--- src/rtl/calc_seq_n.sv ---
// Serial reduction calculator: folds NUM_OPS unsigned operands into a sum, max,
// min or range result, with valid/ready handshakes on operands and result.
module calc_seq_n #(
   parameter int DATA_W  = 6,
   parameter int NUM_OPS = 6,
   parameter int OUT_W   = 10
) (
   input  logic              clk,
   input  logic              rst_n,
   input  logic              start,
   output logic              start_ready,
   input  logic [1:0]        mode,
   input  logic              in_valid,
   output logic              in_ready,
   input  logic [DATA_W-1:0] in_data,
   output logic              out_valid,
   input  logic              out_ready,
   output logic [OUT_W-1:0]  out_data,
   output logic              overflow,
   output logic              busy
);

   localparam int CNT_W = (NUM_OPS > 1) ? $clog2(NUM_OPS) : 1;
   localparam int SUM_W = OUT_W + 1;
   localparam logic [CNT_W-1:0] LAST_CNT = CNT_W'(NUM_OPS - 1);

   localparam logic [1:0] MODE_SUM   = 2'd0;
   localparam logic [1:0] MODE_MAX   = 2'd1;
   localparam logic [1:0] MODE_MIN   = 2'd2;
   localparam logic [1:0] MODE_RANGE = 2'd3;

   typedef enum logic [1:0] {
      ST_IDLE  = 2'd0,
      ST_ACCUM = 2'd1,
      ST_DONE  = 2'd2
   } state_t;

   state_t              state_r;
   state_t              state_s;
   logic [1:0]          mode_r;
   logic [CNT_W-1:0]    cnt_r;
   logic [OUT_W-1:0]    sum_r;
   logic                acc_ovf_r;
   logic [DATA_W-1:0]   max_r;
   logic [DATA_W-1:0]   min_r;
   logic [OUT_W-1:0]    out_data_r;
   logic                overflow_r;
   logic                out_valid_r;
   logic                in_ready_r;
   logic                busy_r;

   logic                start_acc_s;
   logic                op_acc_s;
   logic                last_op_s;
   logic [SUM_W-1:0]    sum_ext_s;
   logic                ovf_next_s;
   logic [DATA_W-1:0]   max_next_s;
   logic [DATA_W-1:0]   min_next_s;
   logic [OUT_W-1:0]    result_s;
   logic                res_ovf_s;

   // Next-state decode and handshake acceptance strobes.
   always_comb begin
      state_s     = state_r;
      start_acc_s = 1'b0;
      op_acc_s    = 1'b0;
      last_op_s   = 1'b0;
      case (state_r)
         ST_IDLE: begin
            if (start) begin
               start_acc_s = 1'b1;
               state_s     = ST_ACCUM;
            end else begin
               state_s = ST_IDLE;
            end
         end
         ST_ACCUM: begin
            if (in_valid) begin
               op_acc_s = 1'b1;
               if (cnt_r == LAST_CNT) begin
                  last_op_s = 1'b1;
                  state_s   = ST_DONE;
               end else begin
                  state_s = ST_ACCUM;
               end
            end else begin
               state_s = ST_ACCUM;
            end
         end
         ST_DONE: begin
            // Consuming the result and starting the next operation share a cycle.
            if (out_ready) begin
               if (start) begin
                  start_acc_s = 1'b1;
                  state_s     = ST_ACCUM;
               end else begin
                  state_s = ST_IDLE;
               end
            end else begin
               state_s = ST_DONE;
            end
         end
         default: begin
            state_s = ST_IDLE;
         end
      endcase
   end

   // Accumulator, extremes and the result they would produce with the current operand.
   always_comb begin
      sum_ext_s  = {1'b0, sum_r} + SUM_W'(in_data);
      ovf_next_s = acc_ovf_r | sum_ext_s[OUT_W];
      if (in_data > max_r) begin
         max_next_s = in_data;
      end else begin
         max_next_s = max_r;
      end
      if (in_data < min_r) begin
         min_next_s = in_data;
      end else begin
         min_next_s = min_r;
      end
      result_s  = {OUT_W{1'b0}};
      res_ovf_s = 1'b0;
      case (mode_r)
         MODE_SUM: begin
            result_s  = sum_ext_s[OUT_W-1:0];
            res_ovf_s = ovf_next_s;
         end
         MODE_MAX: begin
            result_s = OUT_W'(max_next_s);
         end
         MODE_MIN: begin
            result_s = OUT_W'(min_next_s);
         end
         MODE_RANGE: begin
            result_s = OUT_W'(max_next_s - min_next_s);
         end
         default: begin
            result_s  = {OUT_W{1'b0}};
            res_ovf_s = 1'b0;
         end
      endcase
   end

   // State register plus registered decodes of the next state.
   always_ff @(posedge clk or negedge rst_n) begin
      if (!rst_n) begin
         state_r    <= ST_IDLE;
         in_ready_r <= 1'b0;
         busy_r     <= 1'b0;
      end else begin
         state_r    <= state_s;
         in_ready_r <= (state_s == ST_ACCUM);
         busy_r     <= (state_s != ST_IDLE);
      end
   end

   // Operation context: latched mode, operand count and running reductions.
   always_ff @(posedge clk or negedge rst_n) begin
      if (!rst_n) begin
         mode_r    <= 2'd0;
         cnt_r     <= {CNT_W{1'b0}};
         sum_r     <= {OUT_W{1'b0}};
         acc_ovf_r <= 1'b0;
         max_r     <= {DATA_W{1'b0}};
         min_r     <= {DATA_W{1'b0}};
      end else if (start_acc_s) begin
         mode_r    <= mode;
         cnt_r     <= {CNT_W{1'b0}};
         sum_r     <= {OUT_W{1'b0}};
         acc_ovf_r <= 1'b0;
         max_r     <= {DATA_W{1'b0}};
         min_r     <= {DATA_W{1'b1}};
      end else if (op_acc_s) begin
         sum_r     <= sum_ext_s[OUT_W-1:0];
         acc_ovf_r <= ovf_next_s;
         max_r     <= max_next_s;
         min_r     <= min_next_s;
         // Hold on the final operand so the counter never wraps.
         if (!last_op_s) begin
            cnt_r <= cnt_r + CNT_W'(1);
         end
      end
   end

   // Result registers: loaded only on entry to DONE, otherwise hold.
   always_ff @(posedge clk or negedge rst_n) begin
      if (!rst_n) begin
         out_data_r  <= {OUT_W{1'b0}};
         overflow_r  <= 1'b0;
         out_valid_r <= 1'b0;
      end else if (last_op_s) begin
         out_data_r  <= result_s;
         overflow_r  <= res_ovf_s;
         out_valid_r <= 1'b1;
      end else if ((state_r == ST_DONE) && out_ready) begin
         out_valid_r <= 1'b0;
      end
   end

   // start_ready follows out_ready combinationally in DONE; held low during reset.
   assign start_ready = rst_n & ((state_r == ST_IDLE) | ((state_r == ST_DONE) & out_ready));
   assign in_ready    = in_ready_r;
   assign busy        = busy_r;
   assign out_valid   = out_valid_r;
   assign out_data    = out_data_r;
   assign overflow    = overflow_r;

endmodule

--- config.mk ---
export PLATFORM = asap7
export DESIGN_NAME = calc_seq_n
export DESIGN_NICKNAME = d
export VERILOG_FILES = /design/src/rtl/calc_seq_n.sv
export SDC_FILE = /design/constraint.sdc
export NUM_CORES = 1
export LEC_CHECK = 0
export BUFFER_PORTS_ARGS = -buffer_cell BUFx3_ASAP7_75t_R
export CAP_MARGIN = 20
export CORE_MARGIN = 1
export CORE_UTILIZATION = 40
export CORNER = BC
export CTS_CLUSTER_SIZE = 25
export DETAILED_ROUTE_END_ITERATION = 16
export GPL_TIMING_DRIVEN = 0
export PLACE_DENSITY_LB_ADDON = 0.1
export SYNTH_ARGS = -nofsm -noshare
export SYNTH_HDL_FRONTEND = slang
export SYNTH_SLANG_ARGS = --single-unit
export TNS_END_PERCENT = 100
--- constraint.sdc ---
# times in ps, capacitances in fF
create_clock -name clk -period 840 [get_ports clk]
set_input_delay 84 -clock clk [delete_from_list [all_inputs] [get_ports clk]]
set_output_delay 84 -clock clk [all_outputs]
set_load 2 [all_outputs]
# == Yosys cells after proc, flatten, opt, wreduce, memory -nomap -nowiden ==
# Index checks and enable logic that the tools add are counted.
# classes
addsub,3
eq_ne,8
reduce_logical,7
n_lt_le_gt_ge,2
n_bitwise,4
n_mux,30
# ops
operator,n
10-bit one-hot mux with 4 select lines,1
6-bit 2-to-1 mux,6
10-bit 2-to-1 mux,2
1-bit 2-to-1 mux,13
10-bit by 6-bit adder with 11-bit output,1
3-bit 2-to-1 mux,3
6-bit by 6-bit subtractor with 7-bit output,1
2-bit by 1-bit equality test with 1-bit output (second input constant),3
2-bit equality test (second input constant),3
6-bit greater-than comparator,1
6-bit less-than comparator,1
2-bit 2-to-1 mux,3
2-bit one-hot mux with 3 select lines,1
2-bit nonzero test,3
2-bit zero test,2
3-bit by 1-bit adder with 3-bit output (second input constant),1
3-bit equality test (second input constant),1
1-bit bitwise AND,2
2-bit != test (second input constant),1
1-bit OR,2
1-bit one-hot mux with 2 select lines,1
2-bit AND reduction,1
1-bit logical AND,1
# totals
reg_bits,44
input_bits,13
out_inout_bits,15
word_cells,66

# == Longest topological paths before layout ==
# Gate-level depths: netlist of run 1.
# depth
word_depth,7
ltp_mapped,13
ltp_nobuf,13

# == Worst setup path after synthesis of run 1 ==
# No wires, ideal clock.
# synth_path
path_type,input to register
startpoint,in in_data[0]
endpoint,"reg out_data_r[9], in the netlist out_data[9]"
setup_slack_ps,467.3
stages,13
setup_ps,14.8
path_buffers,1
required_ps,825.2
arrival_ps,358.0
path_cell_list,BUFx6f > AND2x2 > FAx1 > INVx1 > FAx1 > MAJx2 > MAJx2 > FAx1 > NAND2x1 > OR3x1 > XOR2x2 > AND3x1 > AO21x1
# synth_between
elab_chain_cells,4
elab_cells_between_ends,7
classes_between,add/sub (2); order compare (2); mux (3)
# synth_rtl
item,line,source
"start, declared",15,"input logic [DATA_W-1:0] in_data,"
6-bit greater-than comparator or 6-bit less-than comparator (tied branches),"113, 118",
6-bit 2-to-1 mux (on tied branches),"113, 118",
6-bit by 6-bit subtractor with 7-bit output,137,result_s = OUT_W'(max_next_s - min_next_s);
10-bit one-hot mux with 4 select lines *,125,case (mode_r)
"end signal, assigned",190,out_data_r <= {OUT_W{1'b0}};
"end signal, assigned",194,out_data_r <= result_s;
"end, declared",46,logic [OUT_W-1:0] out_data_r;
# Mark *: on every way between the ends. The rest lies on a longest branch, timed or not.
# A chain may end at the register's enable or synchronous reset.

# == Worst setup path in the final report of run 1 ==
# layout_path
startpoint,reg sum_r[0]
endpoint,"reg out_data_r[9], in the netlist out_data[9]"
# layout_between
elab_chain_cells,2
# layout_rtl
item,line,source
"start, declared",42,logic [OUT_W-1:0] sum_r;
"start signal, assigned",164,sum_r <= {OUT_W{1'b0}};
"start signal, assigned",171,sum_r <= {OUT_W{1'b0}};
"start signal, assigned",176,sum_r <= sum_ext_s[OUT_W-1:0];
10-bit by 6-bit adder with 11-bit output,111,"sum_ext_s = {1'b0, sum_r} + SUM_W'(in_data);"
10-bit one-hot mux with 4 select lines,125,
# Every way passes these cells.

==> results of run 1 <==
[Yosys cell counts, types with 3 or more instances]
master	instances	area share, %
OR2x2	7	1.4
INVx1	34	3.5
OR3x1	11	2.2
XOR2x2	6	2.2
OAI21x1	16	4.3
AO32x1	4	1.1
XNOR2x1	3	1.2
OAI22x1	7	2.4
AO21x1	30	6.1
AND2x2	12	2.4
OA22x2	5	1.7
XNOR2x2	7	2.6
OA211x2	12	3.3
AO221x1	3	1.0
OA21x2	19	4.5
AND3x1	12	2.4
AOI21x1	7	1.9
NAND2x1	19	3.9
AO22x1	3	0.92
NOR2x1	13	2.6
MAJx2	7	2.1
DFFASRHQNx1	43	38
FAx1	4	1.9
BUFx3	5	1.0
BUFx2	12	2.0
[flip-flops by register name (all words and copies together) (netlist names)]
register   cells
busy           1
acc_ovf_r      1
cnt_r          3
sum_r         10
in_ready       1
min_r          6
max_r          6
mode_r         2
out_valid      1
overflow       1
out_data      10
state_r        1
[cell usage in the layout, fill, tap and decap left out, types with 2 or more instances in the layout]
cell type	synthesis	final
AO22x1	3	3
XNOR2x2	7	7
BUFx2	12	18
OA211x2	12	12
OAI22x1	7	7
INVx1	34	34
MAJx2	7	7
BUFx3	5	28
BUFx6f	2	2
OAI21x1	16	16
AO21x1	30	30
OR3x1	11	11
DFFASRHQNx1	43	43
AND2x2	12	12
AO32x1	4	4
OA21x2	19	19
NOR2x1	13	13
AND3x1	12	12
AOI21x1	7	7
XNOR2x1	3	3
OA222x2	2	2
TIEHIx1	1	43
OA22x2	5	5
AO221x1	3	3
OR2x2	7	7
NAND2x1	19	19
FAx1	4	4
XOR2x2	6	6
[metrics by stage]
stage                     util (%)  instance area (um2)  total power [mW]  hold slack, ps  setup WS, ps
after floorplan                  -                 44.8             0.445            39.0           467
after global placement        46.3                 49.0             0.495            40.7           447
after detailed placement      46.3                 49.0             0.497            41.1           446
after CTS                     47.0                 49.8             0.542            41.5           483
after global routing          47.0                 49.8             0.561            43.7           469
final                         47.0                 49.8             0.540            41.8           483
[power by group through the flow]
stage / sequential [mW] / combinational (mW) / clock (mW)
after floorplan: 0.157 / 0.289 / 0
after detailed placement: 0.161 / 0.336 / 0
after global routing: 0.162 / 0.351 / 0.0484
final: 0.159 / 0.336 / 0.0451
after global placement: 0.161 / 0.334 / 0
after CTS: 0.159 / 0.337 / 0.0462
[worst reg2reg max path: cells and delay by family (launching register included)]
kind	cells	stage delay [ps]
fa+ha+maj	5	122
simple gates	4	107
flops	1	48
xor+xnor	1	31
buf+inv	2	27
compound gates	1	12
[final timing paths]
kind                                           end  slack (ps)  depth (start not counted)
min reg2reg                  acc_ovf_r$_DFFE_PN0P_          42                          1
min                          acc_ovf_r$_DFFE_PN0P_          42                          1
max                        out_data[9]$_DFFE_PN0P_         483                         13
min in group asynchronous  out_data[7]$_DFFE_PN0P_          49                          1
max in group asynchronous     min_r[4]$_DFFE_PN0P_         763                          1
max reg2reg                out_data[9]$_DFFE_PN0P_         483                         13
[layer usage]
layer  vias up  wire, um  GRT usage, %  share of wire (%)
M1        1160         -             -                  -
M2        1813       384          18.4                 42
M3         136       446          14.9                 49
M4          26        53          1.92                5.8
M5           0        25          2.10                2.8
M6           0         0             0                  0
M7           -         0             0                  0
[cells by family after synthesis]
family | Yosys count | share of synthesized area, %
buf+inv | 53 | 7.20
simple gates | 77 | 15.9
compound gates | 110 | 28.7
fa+ha+maj | 11 | 4.04
other cells | 1 | 0.102
xor+xnor | 16 | 6.08
flops | 43 | 38.0
[final cells by class]
type | count | area [um2] | area share, %
tie cells | 43 | 1.88 | 3.78
inverters | 34 | 1.49 | 2.99
plain buffers | 19 | 1.60 | 3.22
flip-flops and latches | 43 | 16.3 | 32.8
repair buffers | 23 | 2.01 | 4.04
well taps | 76 | 2.22 | 4.45
clock inverters | 1 | 0.0875 | 0.176
clock buffers | 7 | 0.671 | 1.35
multi-input cells | 214 | 23.5 | 47.2
==> flow_metrics.py, run 1 <==
metrics = {
    "outcome": {
        "status": "finished clean",
    },
    "clock_network": {
        "clkLatencyLatePin_ps": 42,
        "root_buffer": "BUFx2",
        "cts_tree": "built",
        "cts_setup_buffers": 0,
        "cts_resized": 0,
        "cts_hold_buf": 0,
        "cts_buffers": 5,
        "htreeDepth": 2,
        "clock_sinks": 43,
        "clockBufferDepth": 2,
        "clkTransAtPathRegs_ps": 31,
    },
    "grt": {
        "overflow": 0,
        "grt_max_degree": 45,
        "grt_usage_pct": 7.61,
        "first_global_vias": 2840,
        "grt_pass1_wl_um": 1460,
    },
    "worst_setup_path": {
        "reg2reg_from": "sum_r[0]$_DFFE_PN0P_",
        "crit_fanout": 6,
        "worst_path_max_delay_cell": "DFFASRHQNx1",
        "worst-path-buf-inv": 2,
        "worstPathRequired_ps": 870,
        "max_stage_delay_ps": 48,
        "start_kind": "flip-flop",
        "crit_chain": "INVx1, AND2x2, FAx1, INVx1, FAx1, MAJx2, MAJx2, FAx1, NAND2x1, OR3x1, XOR2x2, AND3x1, AO21x1",
        "crit_arrival_ps": 388,
        "cp_common_cell": "FAx1",
        "timing.critical_path.from": "sum_r[0]$_DFFE_PN0P_",
        "cp_top_family": "adder cells",
        "critPathKind": "reg -> reg",
        "endpoint_kind": "flip-flop",
    },
    "sta": {
        "setup_viol": 0,
        "worstMarginPinSlew_ps": 104,
        "fin_skew_ps": 4.29,
        "period_minus_slack_ps": 357,
        "max_slew_margin_pct": 67.6,
        "rsz0062_at_grt": "no",
        "final-max-slew-violation-count": 0,
        "finalCritPeriodShare_pct": 42.6,
        "fin_tns_setup_ps": 0,
        "max_freq_mhz": 2800,
        "finalHoldViolCount": 0,
    },
    "cells_and_area": {
        "n_fill_cell": 602,
        "fin_nets": 400,
        "drive_gt1_share_pct": 33.3,
        "syn_to_final_growth_pct": 15.9,
        "diodes": 0,
        "final_cells": 460,
    },
    "flow_run": {
        "cap_violations": 0,
    },
    "synth": {
        "synth_seq_cells": 43,
        "syn_area_um2": 42.9,
        "ys_warn_count": 1,
        "synth_ff_type": "DFFASRHQNx1",
        "yosysSeqAreaShare_pct": 38.0,
        "synth_cell_types": 33,
        "synthArstFlopShare_pct": 100,
        "syn-instance-count": 311,
        "avgSynthCellArea_um2": 0.138,
    },
    "floorplanning": {
        "core_um2": 106,
        "io-pin-count": 28,
        "start_util_pct": 40.6,
        "dieWidth_um": 12.4,
        "row_count": 38,
        "fp.dieH_um": 12.4,
        "die-area_um2": 153,
    },
    "route": {
        "routedWlPerCell_um": 1.98,
        "drt_pass1_iterations": 4,
        "antenna_left": 0,
        "drc": 0,
        "first_iter_violations": 81,
        "vias": 3135,
        "routed_wl_um": 909,
        "via_per_inst": 6.82,
    },
    "pwr": {
        "power.internal_mw": 0.316,
        "p_leak_nw": 25.2,
        "power_frac_clock_pct": 8.4,
        "power.density_mw_per_mm2": 10900,
        "sw_frac_of_total_pct": 41.6,
        "p_seq_share_pct": 29.4,
        "p_comb_share_pct": 62.3,
        "p_sw_mw": 0.224,
        "ir_drop_mv": 2.60,
    },
    "min_path": {
        "hp-class": "reg -> reg",
        "hold_start": "acc_ovf_r$_DFFE_PN0P_",
    },
    "placement": {
        "dp_hpwl_um": 666,
        "gp_congestion": 0.561,
        "dp_cells": 452,
        "io_buffer_count": 23,
    },
}
Power figures use the tool's default switching activity.
==> run 2, diff against run 1 <==
ABC_AREA = 1   (was default)
clock period = 347 ps   (was 840 ps; I/O delays follow)
==> flow_metrics.py, run 2 <==
metrics = {
    "route": {
        "routed_wl_um": 912,
        "wl_m2_um": 362,
        "dr_wl_m4_um": 52,
        "drc": 0,
        "routedWlPerCell_um": 1.80,
        "vias": 3116,
        "first_iter_violations": 60,
        "antenna_left": 0,
        "dr_wl_m3_um": 474,
        "drt_pass1_iterations": 3,
        "via_per_inst": 6.16,
    },
    "worst_setup_path": {
        "endpoint_kind": "flip-flop",
        "crit_arrival_ps": 335,
        "crit_fanout": 10,
        "critPathKind": "reg -> reg",
        "rrSetupSlack_ps": 42,
        "worstPathRequired_ps": 377,
        "start_kind": "flip-flop",
    },
    "clock_network": {
        "htreeDepth": 2,
        "clkTransAtPathRegs_ps": 19,
        "cts_setup_buffers": 0,
        "cts_buffers": 5,
        "clockBufferDepth": 2,
        "root_buffer": "BUFx4",
        "cts_tree": "built",
        "clock_sinks": 43,
        "clkLatencyLatePin_ps": 44,
    },
    "cells_and_area": {
        "drive_gt1_share_pct": 22.9,
        "fin_nets": 445,
        "final_common_cell": "INVx1",
        "final_cell_mix": "68 x INVx1, 44 x NAND2x1, 43 x DFFASRHQNx1, 43 x TIEHIx1, 38 x NOR2x1",
        "syn_to_final_growth_pct": 14.8,
        "fin_area_um2": 53.4,
        "diodes": 0,
        "fin_util_pct": 47.2,
    },
    "grt": {
        "first_global_vias": 2997,
        "overflow": 0,
        "grt_pass1_wl_um": 1480,
        "grt_usage_pct": 7.12,
        "grt_max_degree": 45,
    },
    "pwr": {
        "ir_drop_mv": 8.75,
        "power.density_mw_per_mm2": 24500,
        "p_leak_nw": 26.9,
    },
    "sta": {
        "max_freq_mhz": 3270,
        "period_minus_slack_ps": 305,
        "setup_viol": 0,
        "max_slew_margin_pct": 66.2,
        "rsz0062_at_grt": "no",
        "finalHoldViolCount": 0,
        "hold_ws_ps": 1.47,
        "worstMarginPinSlew_ps": 108,
        "fin_ws_ps": 41.6,
        "finalCritPeriodShare_pct": 88.0,
        "final-max-slew-violation-count": 0,
        "fin_skew_ps": 3.35,
        "fin_tns_setup_ps": 0,
    },
    "floorplanning": {
        "core_um2": 113,
        "die-area_um2": 163,
        "row_count": 39,
        "io-pin-count": 28,
        "fp.dieH_um": 12.8,
        "start_util_pct": 41.1,
        "dieWidth_um": 12.8,
    },
    "flow_run": {
        "cap_violations": 0,
    },
    "synth": {
        "yosysSeqAreaShare_pct": 35.0,
        "synth.most_common_cell": "INVx1",
        "synth_ff_type": "DFFASRHQNx1",
        "avgSynthCellArea_um2": 0.131,
        "synthTopCellsByCount": "68 x INVx1, 44 x NAND2x1, 43 x DFFASRHQNx1",
        "synth.area.top_cells": "DFFASRHQNx1 35%, NAND2x1 8.3%, NOR2x1 7.1%",
        "synth_top_cell_area_share_pct": 35.0,
        "synth_top_cell_by_area": "DFFASRHQNx1",
        "synthArstFlopShare_pct": 100,
        "ys_warn_count": 1,
        "syn_area_um2": 46.5,
        "synth_seq_cells": 43,
        "syn-instance-count": 355,
        "synth_cell_types": 41,
    },
    "placement": {
        "dp_slack_ps": 46.0,
        "dp_hpwl_um": 713,
        "io_buffer_count": 23,
        "postPlaceCellArea_um2": 52.6,
        "gp_congestion": 0.540,
    },
    "outcome": {
        "status": "finished clean",
    },
    "min_path": {
        "hp-class": "in -> reg",
    },
}
-- run 2: cells by family after synthesis --
logic type      after synthesis  synth area share, %
flops                        43                 35.0
other cells                   1               0.0940
simple gates                109                 22.5
fa+ha+maj                     6                 2.32
buf+inv                      89                 11.8
xor+xnor                     13                 4.51
compound gates               94                 23.7
-- run 2: worst max-delay path, stage by stage (launching register included) --
cell and delay, ps:
DFFASRHQNx1 63, NAND2x1 28, NAND2x1 10, NOR2x1 9
AOI21x1 10, BUFx6f 18, NAND2x1 12, OAI21x1 15
NAND2x1 15, INVx1 12, FAx1 25, OAI21x1 18
AOI21x1 15, INVx1 9, NAND2x1 10, AOI21x1 9
OAI21x1 9
-- run 2: worst paths after layout --
| check | startpoint | end | depth (start not counted) |
|---|---|---|---|
| min reg2reg | out_data[1]$_DFFE_PN0P_ | out_data[1]$_DFFE_PN0P_ | 1 |
| min | mode[0] | mode_r[0]$_DFFE_PN0P_ | 2 |
| max reg2reg | min_r[4]$_DFFE_PN0P_ | out_data[4]$_DFFE_PN0P_ | 16 |
| max in group asynchronous | rst_n | acc_ovf_r$_DFFE_PN0P_ | 1 |
| max | min_r[4]$_DFFE_PN0P_ | out_data[4]$_DFFE_PN0P_ | 16 |
| min in group asynchronous | rst_n | min_r[1]$_DFFE_PN0P_ | 1 |
-- run 2: area by class of cell --
class / instances / area [um2]
multi-input combinational: 222 / 24.7
inverter: 71 / 3.22
clock buffer: 5 / 0.510
tap: 78 / 2.27
clock inverter: 2 / 0.160
sequential: 43 / 16.3
timing repair buffer: 24 / 2.08
buffer: 18 / 2.26
fill: 628 / 59.8
tie: 43 / 1.88
-- run 2: what timing repair did --
action	in CTS	in global routing
hold endpoints to repair	0	1
gates resized for setup	0	0
hold buffers	0	1
setup endpoints to repair	0	0
-- run 2: through the flow --
stage	instances	power (mW)
2_1_floorplan	397	1.09
3_3_place_gp	498	1.21
3_5_place_dp	498	1.22
4_1_cts	505	1.32
5_1_grt	506	1.37
6_report	506	1.31
-- run 2: where the power goes --
group          internal, mW  switching, mW  total, mW
Combinational         0.359          0.498      0.857
Sequential            0.281         0.0678      0.349
Clock                0.0382         0.0643      0.102
Total                 0.678          0.630       1.31
-- run 2: metal layers --
layer  GRT usage, %  part of all wire [%]
M2             16.0                    40
M3             15.0                    52
M4             1.80                   5.7
M5             1.81                   2.4
M6                0                     0
M7                0                     0
==> run 3, diff against run 2 <==
CTS_BUF_LIST = BUFx8_ASAP7_75t_R   (was default)
==> flow_metrics.py, run 3 (synthesis gave the netlist of run 2 again) <==
metrics = {
    "grt": {
        "use_m3_pct": 15.0,
        "first_global_vias": 3005,
        "use_m4_pct": 1.80,
        "grt_usage_pct": 7.12,
        "grt.m2_usage_pct": 16.0,
        "overflow": 0,
        "grt.busiest_layer": "M2",
        "grt_max_degree": 45,
        "grt_pass1_wl_um": 1480,
    },
    "sta": {
        "max_freq_mhz": 3280,
        "period_minus_slack_ps": 305,
        "fin_ws_ps": 42.3,
        "setup_viol": 0,
        "fin_tns_setup_ps": 0,
        "finalCritPeriodShare_pct": 87.8,
        "finalHoldViolCount": 2,
        "max_slew_margin_pct": 55.6,
        "worstMarginPinSlew_ps": 142,
        "fin_skew_ps": 2.50,
        "final-max-slew-violation-count": 0,
        "hold_ws_ps": -0.968,
        "rsz0062_at_grt": "no",
    },
    "cells_and_area": {
        "fin_nets": 444,
        "fin_util_pct": 47.4,
        "diodes": 0,
        "final_cell_mix": "68 x INVx1, 44 x NAND2x1, 43 x DFFASRHQNx1, 43 x TIEHIx1, 38 x NOR2x1",
        "drive_gt1_share_pct": 22.7,
        "syn_to_final_growth_pct": 15.4,
        "final_common_cell": "INVx1",
        "n_fill_cell": 633,
    },
    "flow_run": {
        "cap_violations": 0,
    },
    "clock_network": {
        "htreeDepth": 2,
        "root_buffer": "BUFx8",
        "clockBufferDepth": 2,
        "cts_hold_buf": 0,
        "cts_buffers": 5,
        "cts_setup_buffers": 0,
        "clock_sinks": 43,
        "clkTransAtPathRegs_ps": 13,
        "cts_resized": 0,
        "clkLatencyLatePin_ps": 38,
        "cts_tree": "built",
    },
    "floorplanning": {
        "io-pin-count": 28,
        "row_count": 39,
        "fp.dieH_um": 12.8,
        "start_util_pct": 41.1,
        "core_um2": 113,
        "die-area_um2": 163,
        "dieWidth_um": 12.8,
    },
    "worst_setup_path": {
        "critPathKind": "reg -> reg",
        "crit_fanout": 10,
        "start_kind": "flip-flop",
        "crit_arrival_ps": 328,
        "endpoint_kind": "flip-flop",
        "worstPathRequired_ps": 370,
    },
    "pwr": {
        "p_leak_nw": 27.2,
        "ir_drop_mv": 8.69,
        "power.density_mw_per_mm2": 25000,
    },
    "outcome": {
        "status": "finished, violations left",
        "violations": "negative hold slack",
    },
    "placement": {
        "dp_hpwl_um": 713,
        "io_buffer_count": 23,
        "dp_slack_ps": 46.0,
        "gp_congestion": 0.540,
    },
    "route": {
        "routedWlPerCell_um": 1.80,
        "drt_pass1_iterations": 4,
        "first_iter_violations": 64,
        "antenna_left": 0,
        "routed_wl_um": 910,
        "vias": 3165,
        "via_per_inst": 6.27,
        "drc": 0,
    },
    "min_path": {
        "hp-class": "in -> async",
    },
}
[run 3: changes by cell type in the layout (fill, tap and decap cells not counted), sizes merged]
cell  change
BUF       -1
[run 3: per-layer routing]
layer / wire, um / vias to the layer above
M7: 0 / -
M6: 0 / 0
M5: 22 / 0
M4: 51 / 20
M3: 477 / 113
M2: 359 / 1803
M1: - / 1229
[run 3: final timing paths]
| path | startpoint | to | slack (ps) | cells past startpoint |
|---|---|---|---|---|
| worst max-delay path | min_r[4]$_DFFE_PN0P_ | out_data[4]$_DFFE_PN0P_ | 42 | 16 |
| worst min-delay path | rst_n | min_r[2]$_DFFE_PN0P_ | -1 | 1 |
| worst max register to register | min_r[4]$_DFFE_PN0P_ | out_data[4]$_DFFE_PN0P_ | 42 | 16 |
| worst min register to register | out_data[1]$_DFFE_PN0P_ | out_data[1]$_DFFE_PN0P_ | 38 | 1 |
| max in group asynchronous | rst_n | sum_r[7]$_DFFE_PN0P_ | 306 | 1 |
| min in group clk | mode[1] | mode_r[1]$_DFFE_PN0P_ | 9 | 2 |
[run 3: report_power, final]
group	leakage, nW	switching, mW	internal [mW]
clock	0.875	0.0670	0.0687
combinational	21.4	0.498	0.359
sequential	4.89	0.0679	0.283
total	27.2	0.633	0.710
[run 3: final cells by class]
type | count | area (um2) | area share, %
Clock inverter | 2 | 0.160 | 0.299
Clock buffer | 5 | 0.875 | 1.63
Buffer | 18 | 2.26 | 4.21
Tie cell | 43 | 1.88 | 3.50
Multi-Input combinational cell | 222 | 24.7 | 46.0
Timing Repair Buffer | 23 | 2.01 | 3.75
Inverter | 71 | 3.22 | 6.00
Tap cell | 78 | 2.27 | 4.24
Sequential cell | 43 | 16.3 | 30.4
[run 3: metrics by stage]
| step | power, mW | hold WS (ps) | std cells | instance area (um2) |
|---|---|---|---|---|
| after floorplan | 1.09 | 17.8 | 397 | 48.3 |
| after detailed placement | 1.22 | 38.2 | 498 | 52.6 |
| after global routing | 1.40 | 7.44 | 505 | 53.7 |
| final | 1.34 | -0.968 | 505 | 53.7 |
| after CTS | 1.35 | 8.29 | 505 | 53.7 |
| after global placement | 1.21 | 38.1 | 498 | 52.6 |
[run 3: worst max-delay path: stages (launching register included)]
cell	delay, ps
DFFASRHQNx1	61
NAND2x1	28
NAND2x1	10
NOR2x1	9
AOI21x1	10
BUFx6f	18
NAND2x1	12
OAI21x1	15
NAND2x1	15
INVx1	12
FAx1	25
OAI21x1	19
AOI21x1	15
INVx1	9
NAND2x1	10
AOI21x1	9
OAI21x1	9
